<file path="src/rtl/ctrl_pkg.sv">
// ctrl_pkg: shared encodings for the RV32I control path.
//   - 4-bit FSM state codes and the state enum built on them
//   - major opcode constants
//   - immediate-format, ALU-op, source-select, result-select codes
//   - trap cause codes
package ctrl_pkg;

  // FSM state codes
  localparam logic [3:0] ST_FETCH    = 4'd0;
  localparam logic [3:0] ST_DECODE   = 4'd1;
  localparam logic [3:0] ST_MEMADR   = 4'd2;
  localparam logic [3:0] ST_MEMREAD  = 4'd3;
  localparam logic [3:0] ST_MEMWB    = 4'd4;
  localparam logic [3:0] ST_MEMWRITE = 4'd5;
  localparam logic [3:0] ST_EXECR    = 4'd6;
  localparam logic [3:0] ST_EXECI    = 4'd7;
  localparam logic [3:0] ST_ALUWB    = 4'd8;
  localparam logic [3:0] ST_BEQ      = 4'd9;
  localparam logic [3:0] ST_JAL      = 4'd10;
  localparam logic [3:0] ST_LUI      = 4'd11;
  localparam logic [3:0] ST_TRAP     = 4'd12;
  localparam logic [3:0] ST_JALR     = 4'd13;
  localparam logic [3:0] ST_JWB      = 4'd14;

  typedef enum logic [3:0] {
    StFetch    = ST_FETCH,
    StDecode   = ST_DECODE,
    StMemAdr   = ST_MEMADR,
    StMemRead  = ST_MEMREAD,
    StMemWb    = ST_MEMWB,
    StMemWrite = ST_MEMWRITE,
    StExecR    = ST_EXECR,
    StExecI    = ST_EXECI,
    StAluWb    = ST_ALUWB,
    StBeq      = ST_BEQ,
    StJal      = ST_JAL,
    StLui      = ST_LUI,
    StTrap     = ST_TRAP,
    StJalr     = ST_JALR,
    StJwb      = ST_JWB
  } state_e;

  // Major opcodes
  localparam logic [6:0] OPC_LOAD   = 7'b0000011;
  localparam logic [6:0] OPC_STORE  = 7'b0100011;
  localparam logic [6:0] OPC_RTYPE  = 7'b0110011;
  localparam logic [6:0] OPC_ITYPE  = 7'b0010011;
  localparam logic [6:0] OPC_BRANCH = 7'b1100011;
  localparam logic [6:0] OPC_JAL    = 7'b1101111;
  localparam logic [6:0] OPC_LUI    = 7'b0110111;
  localparam logic [6:0] OPC_JALR   = 7'b1100111;

  // Immediate formats
  localparam logic [2:0] IMM_I = 3'b000;
  localparam logic [2:0] IMM_S = 3'b001;
  localparam logic [2:0] IMM_B = 3'b010;
  localparam logic [2:0] IMM_J = 3'b011;
  localparam logic [2:0] IMM_U = 3'b100;

  // ALU control hints
  localparam logic [1:0] ALUOP_ADD   = 2'b00;
  localparam logic [1:0] ALUOP_SUB   = 2'b01;
  localparam logic [1:0] ALUOP_FUNCT = 2'b10;

  // ALU source A
  localparam logic [1:0] SRCA_PC    = 2'b00;
  localparam logic [1:0] SRCA_OLDPC = 2'b01;
  localparam logic [1:0] SRCA_RS1   = 2'b10;
  localparam logic [1:0] SRCA_ZERO  = 2'b11;

  // ALU source B
  localparam logic [1:0] SRCB_RS2  = 2'b00;
  localparam logic [1:0] SRCB_IMM  = 2'b01;
  localparam logic [1:0] SRCB_FOUR = 2'b10;

  // Result select
  localparam logic [1:0] RES_ALUOUT    = 2'b00;
  localparam logic [1:0] RES_DATA      = 2'b01;
  localparam logic [1:0] RES_ALURESULT = 2'b10;

  // Trap causes
  localparam logic [1:0] TRAP_NONE    = 2'b00;
  localparam logic [1:0] TRAP_ILLEGAL = 2'b01;
  localparam logic [1:0] TRAP_TIMEOUT = 2'b10;

endpackage

</file>
<file path="src/rtl/imm_src_decoder.sv">
// imm_src_decoder: combinational opcode -> immediate-format select.
//   opc_i      instruction[6:0]
//   imm_src_o  immediate format (I/S/B/J/U); opcodes without an immediate map to I
module imm_src_decoder
  import ctrl_pkg::*;
#(
  parameter int unsigned IMM_W = 3
) (
  input  logic [6:0]       opc_i,
  output logic [IMM_W-1:0] imm_src_o
);

  always_comb begin
    imm_src_o = IMM_W'(IMM_I);
    case (opc_i)
      OPC_STORE:  imm_src_o = IMM_W'(IMM_S);
      OPC_BRANCH: imm_src_o = IMM_W'(IMM_B);
      OPC_JAL:    imm_src_o = IMM_W'(IMM_J);
      OPC_LUI:    imm_src_o = IMM_W'(IMM_U);
      default:    imm_src_o = IMM_W'(IMM_I);
    endcase
  end

endmodule

</file>
<file path="src/rtl/multicycle_control.sv">
// multicycle_control: Moore-FSM control unit for a multicycle RV32I datapath.
// Sequences fetch/decode/execute/memory/writeback, stalls on mem_ready, and parks
// in a sticky trap state on an illegal opcode or a memory wait timeout.
// Define JALR_EN to add JALR support (otherwise opcode 1100111 is illegal).
//   clk, reset_n          clock, synchronous active-low reset
//   opc, zero, mem_ready  opcode, ALU zero flag, memory handshake
//   pc_write .. reg_write datapath strobes and mux selects
//   imm_src               immediate format, decoded from opc in every state
//   trap, trap_cause      sticky error flag and its first cause
module multicycle_control
  import ctrl_pkg::*;
#(
  parameter int unsigned ALUOP_W  = 2,
  parameter int unsigned IMM_W    = 3,
  parameter int unsigned WAIT_MAX = 15,
  parameter int unsigned CNT_W    = 4
) (
  input  logic               clk,
  input  logic               reset_n,
  input  logic [6:0]         opc,
  input  logic               zero,
  input  logic               mem_ready,
  output logic               pc_write,
  output logic               adr_src,
  output logic               mem_write,
  output logic               ir_write,
  output logic [1:0]         result_src,
  output logic [1:0]         alu_src_a,
  output logic [1:0]         alu_src_b,
  output logic [IMM_W-1:0]   imm_src,
  output logic [ALUOP_W-1:0] alu_op,
  output logic               reg_write,
  output logic               trap,
  output logic [1:0]         trap_cause
);

  state_e           state_q, state_d;
  logic [CNT_W-1:0] wait_cnt_q, wait_cnt_d;
  logic             trap_q, trap_d;
  logic [1:0]       cause_q, cause_d;
  logic [1:0]       entry_cause;
  logic             is_wait, timeout;

  logic pc_update, branch, ir_write_s, mem_write_s, reg_write_s;

  imm_src_decoder #(
    .IMM_W(IMM_W)
  ) u_imm_src_decoder (
    .opc_i    (opc),
    .imm_src_o(imm_src)
  );

  // Next state, wait counter and trap capture
  always_comb begin
    state_d     = state_q;
    entry_cause = TRAP_NONE;
    is_wait     = (state_q == StFetch) || (state_q == StMemRead) || (state_q == StMemWrite);
    timeout     = (WAIT_MAX != 0) && (wait_cnt_q == CNT_W'(WAIT_MAX));

    case (state_q)
      StFetch, StMemRead, StMemWrite: begin
        // A completing access beats a timeout on the same cycle
        if (mem_ready) begin
          state_d = (state_q == StFetch)   ? StDecode :
                    (state_q == StMemRead) ? StMemWb  : StFetch;
        end else if (timeout) begin
          state_d     = StTrap;
          entry_cause = TRAP_TIMEOUT;
        end
      end
      StDecode: begin
        case (opc)
          OPC_LOAD, OPC_STORE: state_d = StMemAdr;
          OPC_RTYPE:           state_d = StExecR;
          OPC_ITYPE:           state_d = StExecI;
          OPC_BRANCH:          state_d = StBeq;
          OPC_JAL:             state_d = StJal;
          OPC_LUI:             state_d = StLui;
`ifdef JALR_EN
          OPC_JALR:            state_d = StJalr;
`endif
          default: begin
            state_d     = StTrap;
            entry_cause = TRAP_ILLEGAL;
          end
        endcase
      end
      StMemAdr: state_d = opc[5] ? StMemWrite : StMemRead;
      StMemWb:  state_d = StFetch;
      StExecR:  state_d = StAluWb;
      StExecI:  state_d = StAluWb;
      StAluWb:  state_d = StFetch;
      StBeq:    state_d = StFetch;
      StJal:    state_d = StAluWb;
      StLui:    state_d = StAluWb;
      StTrap:   state_d = StTrap;
`ifdef JALR_EN
      StJalr:   state_d = StJwb;
      StJwb:    state_d = StAluWb;
`endif
      default:  state_d = StFetch;
    endcase

    if (state_d != state_q) begin
      wait_cnt_d = '0;
    end else if (is_wait && !mem_ready) begin
      wait_cnt_d = wait_cnt_q + CNT_W'(1);
    end else begin
      wait_cnt_d = wait_cnt_q;
    end

    // TRAP is absorbing, so only the first entry ever records a cause
    trap_d  = trap_q;
    cause_d = cause_q;
    if ((state_d == StTrap) && (state_q != StTrap)) begin
      trap_d  = 1'b1;
      cause_d = entry_cause;
    end
  end

  always_ff @(posedge clk) begin
    if (!reset_n) begin
      state_q    <= StFetch;
      wait_cnt_q <= '0;
      trap_q     <= 1'b0;
      cause_q    <= TRAP_NONE;
    end else begin
      state_q    <= state_d;
      wait_cnt_q <= wait_cnt_d;
      trap_q     <= trap_d;
      cause_q    <= cause_d;
    end
  end

  // Moore output decode
  always_comb begin
    pc_update   = 1'b0;
    branch      = 1'b0;
    ir_write_s  = 1'b0;
    mem_write_s = 1'b0;
    reg_write_s = 1'b0;
    adr_src     = 1'b0;
    result_src  = RES_ALUOUT;
    alu_src_a   = SRCA_PC;
    alu_src_b   = SRCB_RS2;
    alu_op      = ALUOP_W'(ALUOP_ADD);

    case (state_q)
      StFetch: begin
        alu_src_b  = SRCB_FOUR;
        result_src = RES_ALURESULT;
        ir_write_s = mem_ready;
        pc_update  = mem_ready;
      end
      StDecode: begin
        alu_src_a = SRCA_OLDPC;
        alu_src_b = SRCB_IMM;
      end
      StMemAdr: begin
        alu_src_a = SRCA_RS1;
        alu_src_b = SRCB_IMM;
      end
      StMemRead: adr_src = 1'b1;
      StMemWb: begin
        result_src  = RES_DATA;
        reg_write_s = 1'b1;
      end
      StMemWrite: begin
        adr_src     = 1'b1;
        mem_write_s = 1'b1;
      end
      StExecR: begin
        alu_src_a = SRCA_RS1;
        alu_op    = ALUOP_W'(ALUOP_FUNCT);
      end
      StExecI: begin
        alu_src_a = SRCA_RS1;
        alu_src_b = SRCB_IMM;
        alu_op    = ALUOP_W'(ALUOP_FUNCT);
      end
      StAluWb: reg_write_s = 1'b1;
      StBeq: begin
        alu_src_a = SRCA_RS1;
        alu_op    = ALUOP_W'(ALUOP_SUB);
        branch    = 1'b1;
      end
      StJal: begin
        alu_src_a = SRCA_OLDPC;
        alu_src_b = SRCB_FOUR;
        pc_update = 1'b1;
      end
      StLui: begin
        alu_src_a = SRCA_ZERO;
        alu_src_b = SRCB_IMM;
      end
`ifdef JALR_EN
      // Jump target rs1+imm goes straight to PC; link value OldPC+4 is formed in JWB
      StJalr: begin
        alu_src_a  = SRCA_RS1;
        alu_src_b  = SRCB_IMM;
        result_src = RES_ALURESULT;
        pc_update  = 1'b1;
      end
      StJwb: begin
        alu_src_a = SRCA_OLDPC;
        alu_src_b = SRCB_FOUR;
      end
`endif
      default: ;
    endcase
  end

  // Strobes are gated by reset so nothing is written while reset is held
  assign pc_write   = reset_n & (pc_update | (branch & zero));
  assign ir_write   = reset_n & ir_write_s;
  assign mem_write  = reset_n & mem_write_s;
  assign reg_write  = reset_n & reg_write_s;
  assign trap       = trap_q;
  assign trap_cause = cause_q;

endmodule

</file>
<file path="config.mk">
export PLATFORM = asap7
export DESIGN_NAME = multicycle_control
export DESIGN_NICKNAME = d
export VERILOG_FILES = /design/src/rtl/ctrl_pkg.sv /design/src/rtl/imm_src_decoder.sv /design/src/rtl/multicycle_control.sv
export SDC_FILE = /design/constraint.sdc
export NUM_CORES = 1
export LEC_CHECK = 0
export BUFFER_PORTS_ARGS = -buffer_cell BUFx2_ASAP7_75t_R
export CAP_MARGIN = 20
export CORE_ASPECT_RATIO = 2
export CORE_MARGIN = 2
export CORE_UTILIZATION = 50
export CORNER = BC
export DETAILED_ROUTE_END_ITERATION = 10
export PLACE_DENSITY = 0.79
export SLEW_MARGIN = 20
export SYNTH_ARGS = -nofsm -noshare
export SYNTH_HDL_FRONTEND = slang
export SYNTH_SLANG_ARGS = --single-unit
</file>
<file path="constraint.sdc">
# times in ps, capacitances in fF
create_clock -name clk -period 285 [get_ports clk]
set_clock_uncertainty 5 [all_clocks]
set_input_delay 57 -clock clk [delete_from_list [all_inputs] [get_ports clk]]
set_output_delay 57 -clock clk [all_outputs]
set_load 1 [all_outputs]
</file>
* After elaboration in Yosys (flattened, before gate mapping)
Index checks and enable logic that the tools add are counted.
W data, S select, Z words.
** Storage, ports and cells
- Word-level logic and storage cells :: 75
- Bits in registers :: 11
- Output and inout port bits :: 19
- Bits of input ports :: 11
** Cells by class
- Bitwise gates (word level) :: 7
- Multiplexer cells :: 22
- Reductions and logical operators :: 18
- Eq/ne operators :: 23
- Add/subtract/negate cells :: 1
** Operators with widths (number)
- $eq A4 B4 Y1 const B :: 7
- $pmux W4 S6 :: 1
- $eq A7 B6 Y1 const B :: 3
- $pmux W4 S5 :: 1
- $eq A4 B3 Y1 const B :: 4
- $pmux W2 S2 :: 4
- $eq A7 B7 Y1 const B :: 2
- $reduce_or A2 Y1 :: 7
- $pmux W3 S4 :: 1
- $reduce_or A4 Y1 :: 3
- $mux W3 :: 3
- $eq A4 B2 Y1 const B :: 2
- $mux W4 :: 2
- $eq A7 B2 Y1 const B :: 1
- $eq A7 B5 Y1 const B :: 1
- $reduce_or A7 Y1 :: 1
- $mux W1 :: 6
- $pmux W2 S3 :: 1
- $and A1 B1 Y1 :: 5
- $add A4 B1 Y4 const B :: 1
- $eq A4 B1 Y1 const B :: 1
- $logic_not A4 Y1 :: 1
- $mux W2 :: 2
- $ne A4 B4 Y1 :: 1
- other kinds (8) :: 10

* Longest topological paths before layout
Gate-level depths: netlist (run 1).
- Word-level depth :: 7
- Gate-level depth with buffers :: 8

* By module
From an unflattened synthesis (run 1), not the netlist that was laid out.
** Unflattened totals
- Cell total of the unflattened synthesis :: 141
- Area, all modules :: 15.921 um2
** Modules (own cells, without submodules)
- multicycle_control :: seq. area each 3.208 um2, cells each 132, area an instance 14.944 um2, instances 1
- imm_src_decoder :: seq. area each 0.000 um2, cells each 9, area an instance 0.977 um2, instances 1

* Worst setup path before layout (run 1)
Ideal clock, no wire load.
- Path kind :: input -> register
- From :: in opc[2]
- To :: reg wait_cnt_q[0]
- Data arrival time :: 220.1 ps
- Stages :: 8
- Path buffers :: 1
- Path slack :: 44.6 ps
- Cell sequence :: BUFx6f > OR3x1 > OR2x2 > OA211x2 > AND2x4 > OR3x1 > AOI211x1 > AND3x2
** Between the ends
- Longest elaborated chain between the ends :: 6
- Elaborated cells between the ends (all ways) :: 12
- Those cells by class :: eq/ne (8); mux (2); reduce/logical (2)
** RTL lines
- start, declared :: line multicycle_control.sv:20 : input logic [6:0] opc,
- $eq A7 B2 Y1 / $eq A7 B6 Y1 (equally long branches) :: line multicycle_control.sv:72 : case (opc)
- $reduce_or A2 Y1 :: line multicycle_control.sv:72
- $pmux W4 S6 (*) :: line multicycle_control.sv:72
- $pmux W4 S5 (*) :: line multicycle_control.sv:60 : case (state_q)
- $ne A4 B4 Y1 (*) :: line multicycle_control.sv:104 : if (state_d != state_q) begin
- $reduce_or A2 Y1 (no line) (*)
- end signal, assigned :: line multicycle_control.sv:129 : wait_cnt_q <= wait_cnt_d;
- end, declared :: line multicycle_control.sv:38 : logic [CNT_W-1:0] wait_cnt_q, wait_cnt_d;
Every way passes the cells marked *; elsewhere a longest branch is shown, timed or not.
A chain may end at the register's enable or synchronous reset.

* Worst setup path after layout (run 1)
- From :: reg state_q[2]
- To :: out alu_src_b[0]
** Between the ends
- Longest elaborated chain between the ends :: 3
- Elaborated cells between the ends (all ways) :: 9
- Those cells by class :: eq/ne (5); mux (1); reduce/logical (3)
** RTL lines
- start, declared :: line multicycle_control.sv:37 : state_e state_q, state_d;
- start signal, assigned :: line multicycle_control.sv:123 : state_q <= StFetch;
- start signal, assigned :: line multicycle_control.sv:128 : state_q <= state_d;
- $eq A4 B3 Y1, or another cell as far along :: line multicycle_control.sv:148 : case (state_q)
- $reduce_or A4 Y1 (no line) / $reduce_or A2 Y1 (equally long branches)
- $pmux W2 S2 (*) :: line multicycle_control.sv:148
- end, declared :: line multicycle_control.sv:29 : output logic [1:0] alu_src_b,
Marks and branches as above.

==> impl_metrics.json, run 1 <==
{
  "timing.rr.start": "state_q[2]",
  "tns_ps": 0,
  "place_area_um2": 19.8,
  "synth_cell_type_count": 35,
  "hold_path_depth": 2,
  "worst_setup_path_startpoint": "state_q[2]",
  "ioPinCount": 30,
  "critPathKind": "register to output port",
  "post_detailed_route_drc_marker_count": 0,
  "comb_power_share_pct": 43.6,
  "finalNetCount": 184,
  "std_cell_rows": 29,
  "layout_worst_path_cycle_share_pct": 94.4,
  "worstPathMaxFanout": 9,
  "core_um2": 31.3,
  "areaGrowthSynthToFinish_pct": 21.6,
  "cts.repair.resized": 0,
  "numClockSinks": 11,
  "drt-m2-wl_um": 112,
  "ff2ff_setup_slack_ps": 47,
  "route.top_layer_used": "M5",
  "critPathCaptureType": "output port",
  "cts_max_path_buffers": 2,
  "final-max-slew-violation-count": 0,
  "post-route-min-period_ps": 269,
  "hpwl_after_detailed_placement_um": 348,
  "power.internal_uw": 122,
  "cp_data_arrival_time_ps": 207,
  "postRouteAntennaNets": 0,
  "vias_per_std_cell": 6.15,
  "critical_path.reg2reg.endpoint": "wait_cnt_q[2]",
  "main_flop_type_after_synthesis": "DFFHQNx1_ASAP7_75t_R",
  "ys.warnings.count": 1,
  "asyncSetResetFlopFracSynth_pct": 0,
  "layout_commonest_cell": "BUFx2_ASAP7_75t_R",
  "first_pass_iters": 4,
  "wl_per_cell_um": 1.79,
  "dieHeight_um": 12.1,
  "remaining_overflow_grt": 0,
  "hold_buffers": 0,
  "worst_r2r_path_depth": 7,
  "maximum_number_of_pins_on_one_net_before_global_route_repair": 19,
  "antennaDiodeCount": 0,
  "gp_congestion": 0.614,
  "htree_num_levels": 1,
  "track_usage_pct": 5.11,
  "initial_detailed_routing_violation_count": 62,
  "worstPathRequired_ps": 223,
  "yosys_register_bits": 11,
  "run_status": "finished clean",
  "cts-root-buf": "BUFx2_ASAP7_75t_R",
  "syn-instance-count": 142,
  "wl_um": 412,
  "hp-class": "register to register",
  "swShare_pct": 34.3,
  "synthesis.area_per_instance_um2": 0.117,
  "rsz_0062_raised_after_global_routing": "false",
  "final_layout_size_suffix_gt1_share_pct": 50.6,
  "clkLatencyLatePin_ps": 30,
  "final_cell_mix": "BUFx2_ASAP7_75t_R (33), AND2x2_ASAP7_75t_R (11), AND3x1_ASAP7_75t_R (11), DFFHQNx1_ASAP7_75t_R (11), AO21x1_ASAP7_75t_R (10)",
  "finish.utilization_pct": 64.3,
  "register_clock_pin_slew_on_the_reported_worst_setup_and_hold_paths_ps": 15,
  "sequential_power_share_pct": 35.9,
  "post_synth_instance_area_um2": 16.5,
  "tritoncts": "done",
  "worst_setup_path_endpoint": "alu_src_b[0]",
  "postSynthNetCount": 153,
  "fmax_ghz": 3.72,
  "critical_path.startpoint_type": "register",
  "timing.max_slew.rel_slack_pct": 82.2,
  "tightest_slew_ps": 57.1,
  "reported_max_cap_violation_count": 0,
  "leakage_nw": 13.5,
  "final-hold-violation-count": 0,
  "finish.instance_area_um2": 20.1,
  "io_buffer_count": 29,
  "synth.yosys.seq_area_share_pct": 19.4,
  "numCtsBuffers": 3,
  "detailed_routed_wire_length_on_m4_um": 29,
  "net_switching_power_uw": 63.9,
  "initial_utilization_pct": 52.9,
  "setup_violations": 0,
  "worst_ir_drop_vdd_mv": 2.41,
  "m3RoutedLength_um": 244,
  "num_vias": 1414,
  "cts_post_setup_buffers_inserted": 0,
  "number_of_global_route_vias_before_repair": 1428,
  "grt_first_pass_wirelength_um": 670,
  "die-width_um": 8.07,
  "power.clock.fraction_pct": 20.5,
  "cell_area_power_density_mw_per_mm2": 9260,
  "floorplan.die_area_um2": 97.9
}
flip-flops by register name, summed over array words and instances, names as in the netlist:
register    cells
state_q         4
trap            1
trap_cause      2
wait_cnt_q      4
routing by layer:
layer	global-route usage (%)	vias up
M1	-	568
M2	7.66	739
M3	12.6	80
M4	1.43	27
M5	2.70	0
M6	0	0
M7	0	-
per-stage QoR:
step | cells | hold WS, ps | setup WS (ps) | total power [mW]
floorplan | 142 | 42.0 | 44.6 | 0.134
global placement | 226 | 41.4 | 33.6 | 0.149
detailed placement | 226 | 42.2 | 29.9 | 0.150
CTS | 230 | 42.5 | 17.3 | 0.187
global route | 230 | 43.5 | 10.9 | 0.192
finish | 230 | 42.3 | 16.0 | 0.186
kinds of logic (layout without fill, tap and decap cells):
logic type,Yosys count,count (layout),synth area share [%]
AND/OR/NAND/NOR,65,65,38.0
AO/OA/AOI/OAI,41,41,28.6
buffers and inverters,21,51,10.0
flip-flops,11,11,19.4
XOR/XNOR,4,4,3.96
cell type report:
cell class / instances / area, µm²
clock buffers: 4 / 0.292
flip-flops and latches: 11 / 3.21
multi-input cells: 110 / 11.7
well taps: 58 / 1.69
repair buffers: 35 / 2.64
inverters: 12 / 0.612
fillers: 180 / 11.2
Yosys cell counts, types with 2 or more instances:
library cell,n,share of area [%]
OR4x1_ASAP7_75t_R,3,1.9
AOI211x1_ASAP7_75t_R,4,4.2
OA211x2_ASAP7_75t_R,8,5.6
OA21x2_ASAP7_75t_R,9,5.6
INVx1_ASAP7_75t_R,8,2.1
AND3x1_ASAP7_75t_R,11,5.8
NOR3x1_ASAP7_75t_R,2,1.9
BUFx2_ASAP7_75t_R,2,0.88
INVx3_ASAP7_75t_R,2,0.88
OAI21x1_ASAP7_75t_R,4,2.8
XOR2x2_ASAP7_75t_R,2,1.9
AO21x1_ASAP7_75t_R,10,5.3
OR2x4_ASAP7_75t_R,2,1.4
NAND2x1_ASAP7_75t_R,9,4.8
BUFx6f_ASAP7_75t_R,5,4.4
INVx2_ASAP7_75t_R,2,0.70
DFFHQNx1_ASAP7_75t_R,11,19
NOR2x1_ASAP7_75t_R,6,3.2
OR4x2_ASAP7_75t_R,2,1.4
AND2x2_ASAP7_75t_R,11,5.8
AND4x1_ASAP7_75t_R,5,3.1
BUFx3_ASAP7_75t_R,2,1.1
OR2x2_ASAP7_75t_R,4,2.1
AO32x1_ASAP7_75t_R,3,2.1
OR3x1_ASAP7_75t_R,5,2.6
power by group through the flow:
| stage | logic [mW] | registers, mW | clock network [mW] |
|---|---|---|---|
| after floorplan | 0.0663 | 0.0673 | 0 |
| after global placement | 0.0799 | 0.0689 | 0 |
| after detailed placement | 0.0812 | 0.0689 | 0 |
| after CTS | 0.0814 | 0.0669 | 0.0383 |
| after global routing | 0.0846 | 0.0670 | 0.0401 |
| final | 0.0813 | 0.0669 | 0.0381 |
worst min-delay path by stage:
stage	endpoint	slack [ps]	start
floorplan	wait_cnt_q[0]	42	wait_cnt_q[0]
global placement	trap	41	trap
detailed placement	trap	42	trap
CTS	trap	42	trap
global route	trap	44	trap
finish	trap	42	trap
worst max-delay path: stages, from the launching register on:
cell and delay, ps:
DFFHQNx1_ASAP7_75t_R 59, INVx2_ASAP7_75t_R 26, AND2x2_ASAP7_75t_R 26, NOR3x1_ASAP7_75t_R 12, AO21x1_ASAP7_75t_R 17, AO32x1_ASAP7_75t_R 21, BUFx2_ASAP7_75t_R 14
Power figures use the tool's default switching activity.
==> run 2: changes to the inputs <==
--- a/config.mk
+++ b/config.mk
@@ -12,7 +12,7 @@
 export CORE_UTILIZATION = 50
 export CORNER = BC
 export DETAILED_ROUTE_END_ITERATION = 10
-export PLACE_DENSITY = 0.79
+export PLACE_DENSITY = 0.84
 export SLEW_MARGIN = 20
 export SYNTH_ARGS = -nofsm -noshare
 export SYNTH_HDL_FRONTEND = slang
==> constraint.sdc (replaced) <==
# times in ps, capacitances in fF
create_clock -name clk -period 250 [get_ports clk]
set_clock_uncertainty 5 [all_clocks]
set_input_delay 50 -clock clk [delete_from_list [all_inputs] [get_ports clk]]
set_output_delay 50 -clock clk [all_outputs]
set_load 1 [all_outputs]
==> run 2 against run 1 <==
Net effect: count of clock-buffer cells in the layout stayed put; sequential power grew 15%; sequential share of layout area down 0.79 points; cell count rose by 4.3%; hold slack lost 4.9 ps; combinational power rose by 22%; final area grew 6.2%; global-route usage is 0.092 points lower; via count increased by 7.0%; wire length did not move; critical path type unchanged; largest power group unchanged.
==> impl_metrics.json, run 2 (same netlist as run 1, synthesis figures left out) <==
{
  "run_status": "finished clean",
  "initial_detailed_routing_violation_count": 64,
  "hold_buffers": 0,
  "cp_data_arrival_time_ps": 189,
  "cell_area_power_density_mw_per_mm2": 11400,
  "post_detailed_route_drc_marker_count": 0,
  "tightest_slew_ps": 47.1,
  "critPathCaptureType": "output port",
  "filler_cell_count": 175,
  "wl_um": 412,
  "areaGrowthSynthToFinish_pct": 29.1,
  "ioPinCount": 30,
  "dieHeight_um": 12.1,
  "final-max-slew-violation-count": 0,
  "fmax_ghz": 4.10,
  "vias_per_std_cell": 6.30,
  "finalNetCount": 194,
  "track_usage_pct": 5.02,
  "die-width_um": 8.07,
  "worst_path_cell_chain": "BUFx6f -> AND2x2 -> NOR3x1 -> AO21x1 -> AO32x1 -> BUFx2",
  "std_cell_rows": 29,
  "tritoncts": "done",
  "critical_path.startpoint_type": "register",
  "critPathKind": "register to output port",
  "wl_per_cell_um": 1.72,
  "first_pass_iters": 4,
  "worst_ir_drop_vdd_mv": 3.25,
  "floorplan.die_area_um2": 97.9,
  "worstPathMaxFanout": 6,
  "final_layout_size_suffix_gt1_share_pct": 54.4,
  "ff2ff_setup_slack_ps": 6,
  "register_clock_pin_slew_on_the_reported_worst_setup_and_hold_paths_ps": 17,
  "hp-class": "input port to register",
  "grt_first_pass_wirelength_um": 654,
  "numClockSinks": 11,
  "final_cell_mix": "BUFx2_ASAP7_75t_R (32), BUFx3_ASAP7_75t_R (14), AND2x2_ASAP7_75t_R (11), AND3x1_ASAP7_75t_R (11), AO21x1_ASAP7_75t_R (10)",
  "layout_commonest_cell": "BUFx2_ASAP7_75t_R",
  "cts_max_path_buffers": 2,
  "initial_utilization_pct": 52.9,
  "htree_num_levels": 1,
  "remaining_overflow_grt": 0,
  "rsz_0062_raised_after_global_routing": "false",
  "final-hold-violation-count": 0,
  "timing.rr.start": "state_q[2]",
  "number_of_global_route_vias_before_repair": 1465,
  "gp_congestion": 0.592,
  "hold_path_depth": 2,
  "maximum_number_of_pins_on_one_net_before_global_route_repair": 15,
  "worst_r2r_path_depth": 8,
  "layout_worst_path_cycle_share_pct": 97.6,
  "placed_cells": 230,
  "instances_no_fill": 240,
  "tns_ps": 0,
  "timing.max_slew.rel_slack_pct": 85.3,
  "hpwl_after_detailed_placement_um": 345,
  "hold-path-endpoint": "state_q[1]",
  "setup_violations": 0,
  "clkLatencyLatePin_ps": 30,
  "reported_max_cap_violation_count": 0,
  "worst_path_max_delay_cell": "DFFHQNx2_ASAP7_75t_R",
  "critical_path.reg2reg.endpoint": "wait_cnt_q[3]",
  "post-route-min-period_ps": 244,
  "postRouteAntennaNets": 0,
  "cp_slowest_stage_delay_ps": 52,
  "worstPathRequired_ps": 195,
  "leakage_nw": 15.2,
  "worst_hold_startpoint": "reset_n",
  "cts-root-buf": "BUFx2_ASAP7_75t_R",
  "core_um2": 31.3,
  "antennaDiodeCount": 0,
  "io_buffer_count": 29,
  "numCtsBuffers": 3,
  "num_vias": 1513
}
run 2: cell types whose count changed in the layout (fill, tap and decap cells not counted), sizes merged:
cell  previous run  this run
BUF             39        49
run 2: repair_timing:
item	CTS	global route
gates resized for setup	4	4
gates cloned	0	0
setup endpoints to repair	2	1
setup buffers	2	4
run 2: area by class of cell:
cell class / count / area [µm²] / share of cell area (%)
flip-flops and latches: 11 / 3.24 / 15.2
inverters: 12 / 0.671 / 3.14
clock buffers: 4 / 0.452 / 2.12
repair buffers: 45 / 3.63 / 17.0
multi-input cells: 110 / 11.7 / 54.7
well taps: 58 / 1.69 / 7.92
run 2: worst max-delay path, delay by kind of cell, from the launching register on:
| kind | cells | cell delay (ps) |
|---|---|---|
| buf+inv | 2 | 32 |
| flops | 1 | 52 |
| simple gates | 2 | 34 |
| compound gates | 2 | 38 |
run 2: worst max path at each step:
stage,end,slack (ps),startpoint,cells after the start
final,alu_src_b[0],6,state_q[2],6
after global routing,pc_write,0.8,state_q[1],7
after CTS,alu_src_b[0],1,state_q[1],7
after detailed placement,wait_cnt_q[2],2,opc[2],8
after global placement,wait_cnt_q[0],8,opc[2],8
after floorplan,wait_cnt_q[0],17,opc[2],8
run 2: power breakdown:
group | switching (mW) | total (mW) | internal (mW) | leakage, nW
Clock | 0.0244 | 0.0673 | 0.0429 | 0.359
Combinational | 0.0472 | 0.0993 | 0.0521 | 12.9
Sequential | 0.00498 | 0.0771 | 0.0721 | 1.89
run 2: per-stage QoR:
stage          cell area (µm²)  util, %  hold slack, ps  setup slack (ps)  power (mW)
2_1_floorplan             16.5        -            42.0              16.6       0.152
3_3_place_gp              20.2     64.7            41.2              8.09       0.172
3_5_place_dp              20.2     64.7            42.7              1.53       0.174
4_1_cts                   20.9     66.9            36.7             0.974       0.242
5_1_grt                   21.4     68.3            36.6             0.836       0.250
6_report                  21.4     68.3            37.4              5.93       0.244
run 2: routing by layer:
metal / routed length, µm / global-route usage [%] / share of wire [%]
M7: 0 / 0 / 0
M6: 0 / 0 / 0
M5: 25 / 2.70 / 6.1
M4: 33 / 1.56 / 8.0
M3: 250 / 12.9 / 61
M2: 102 / 6.76 / 25
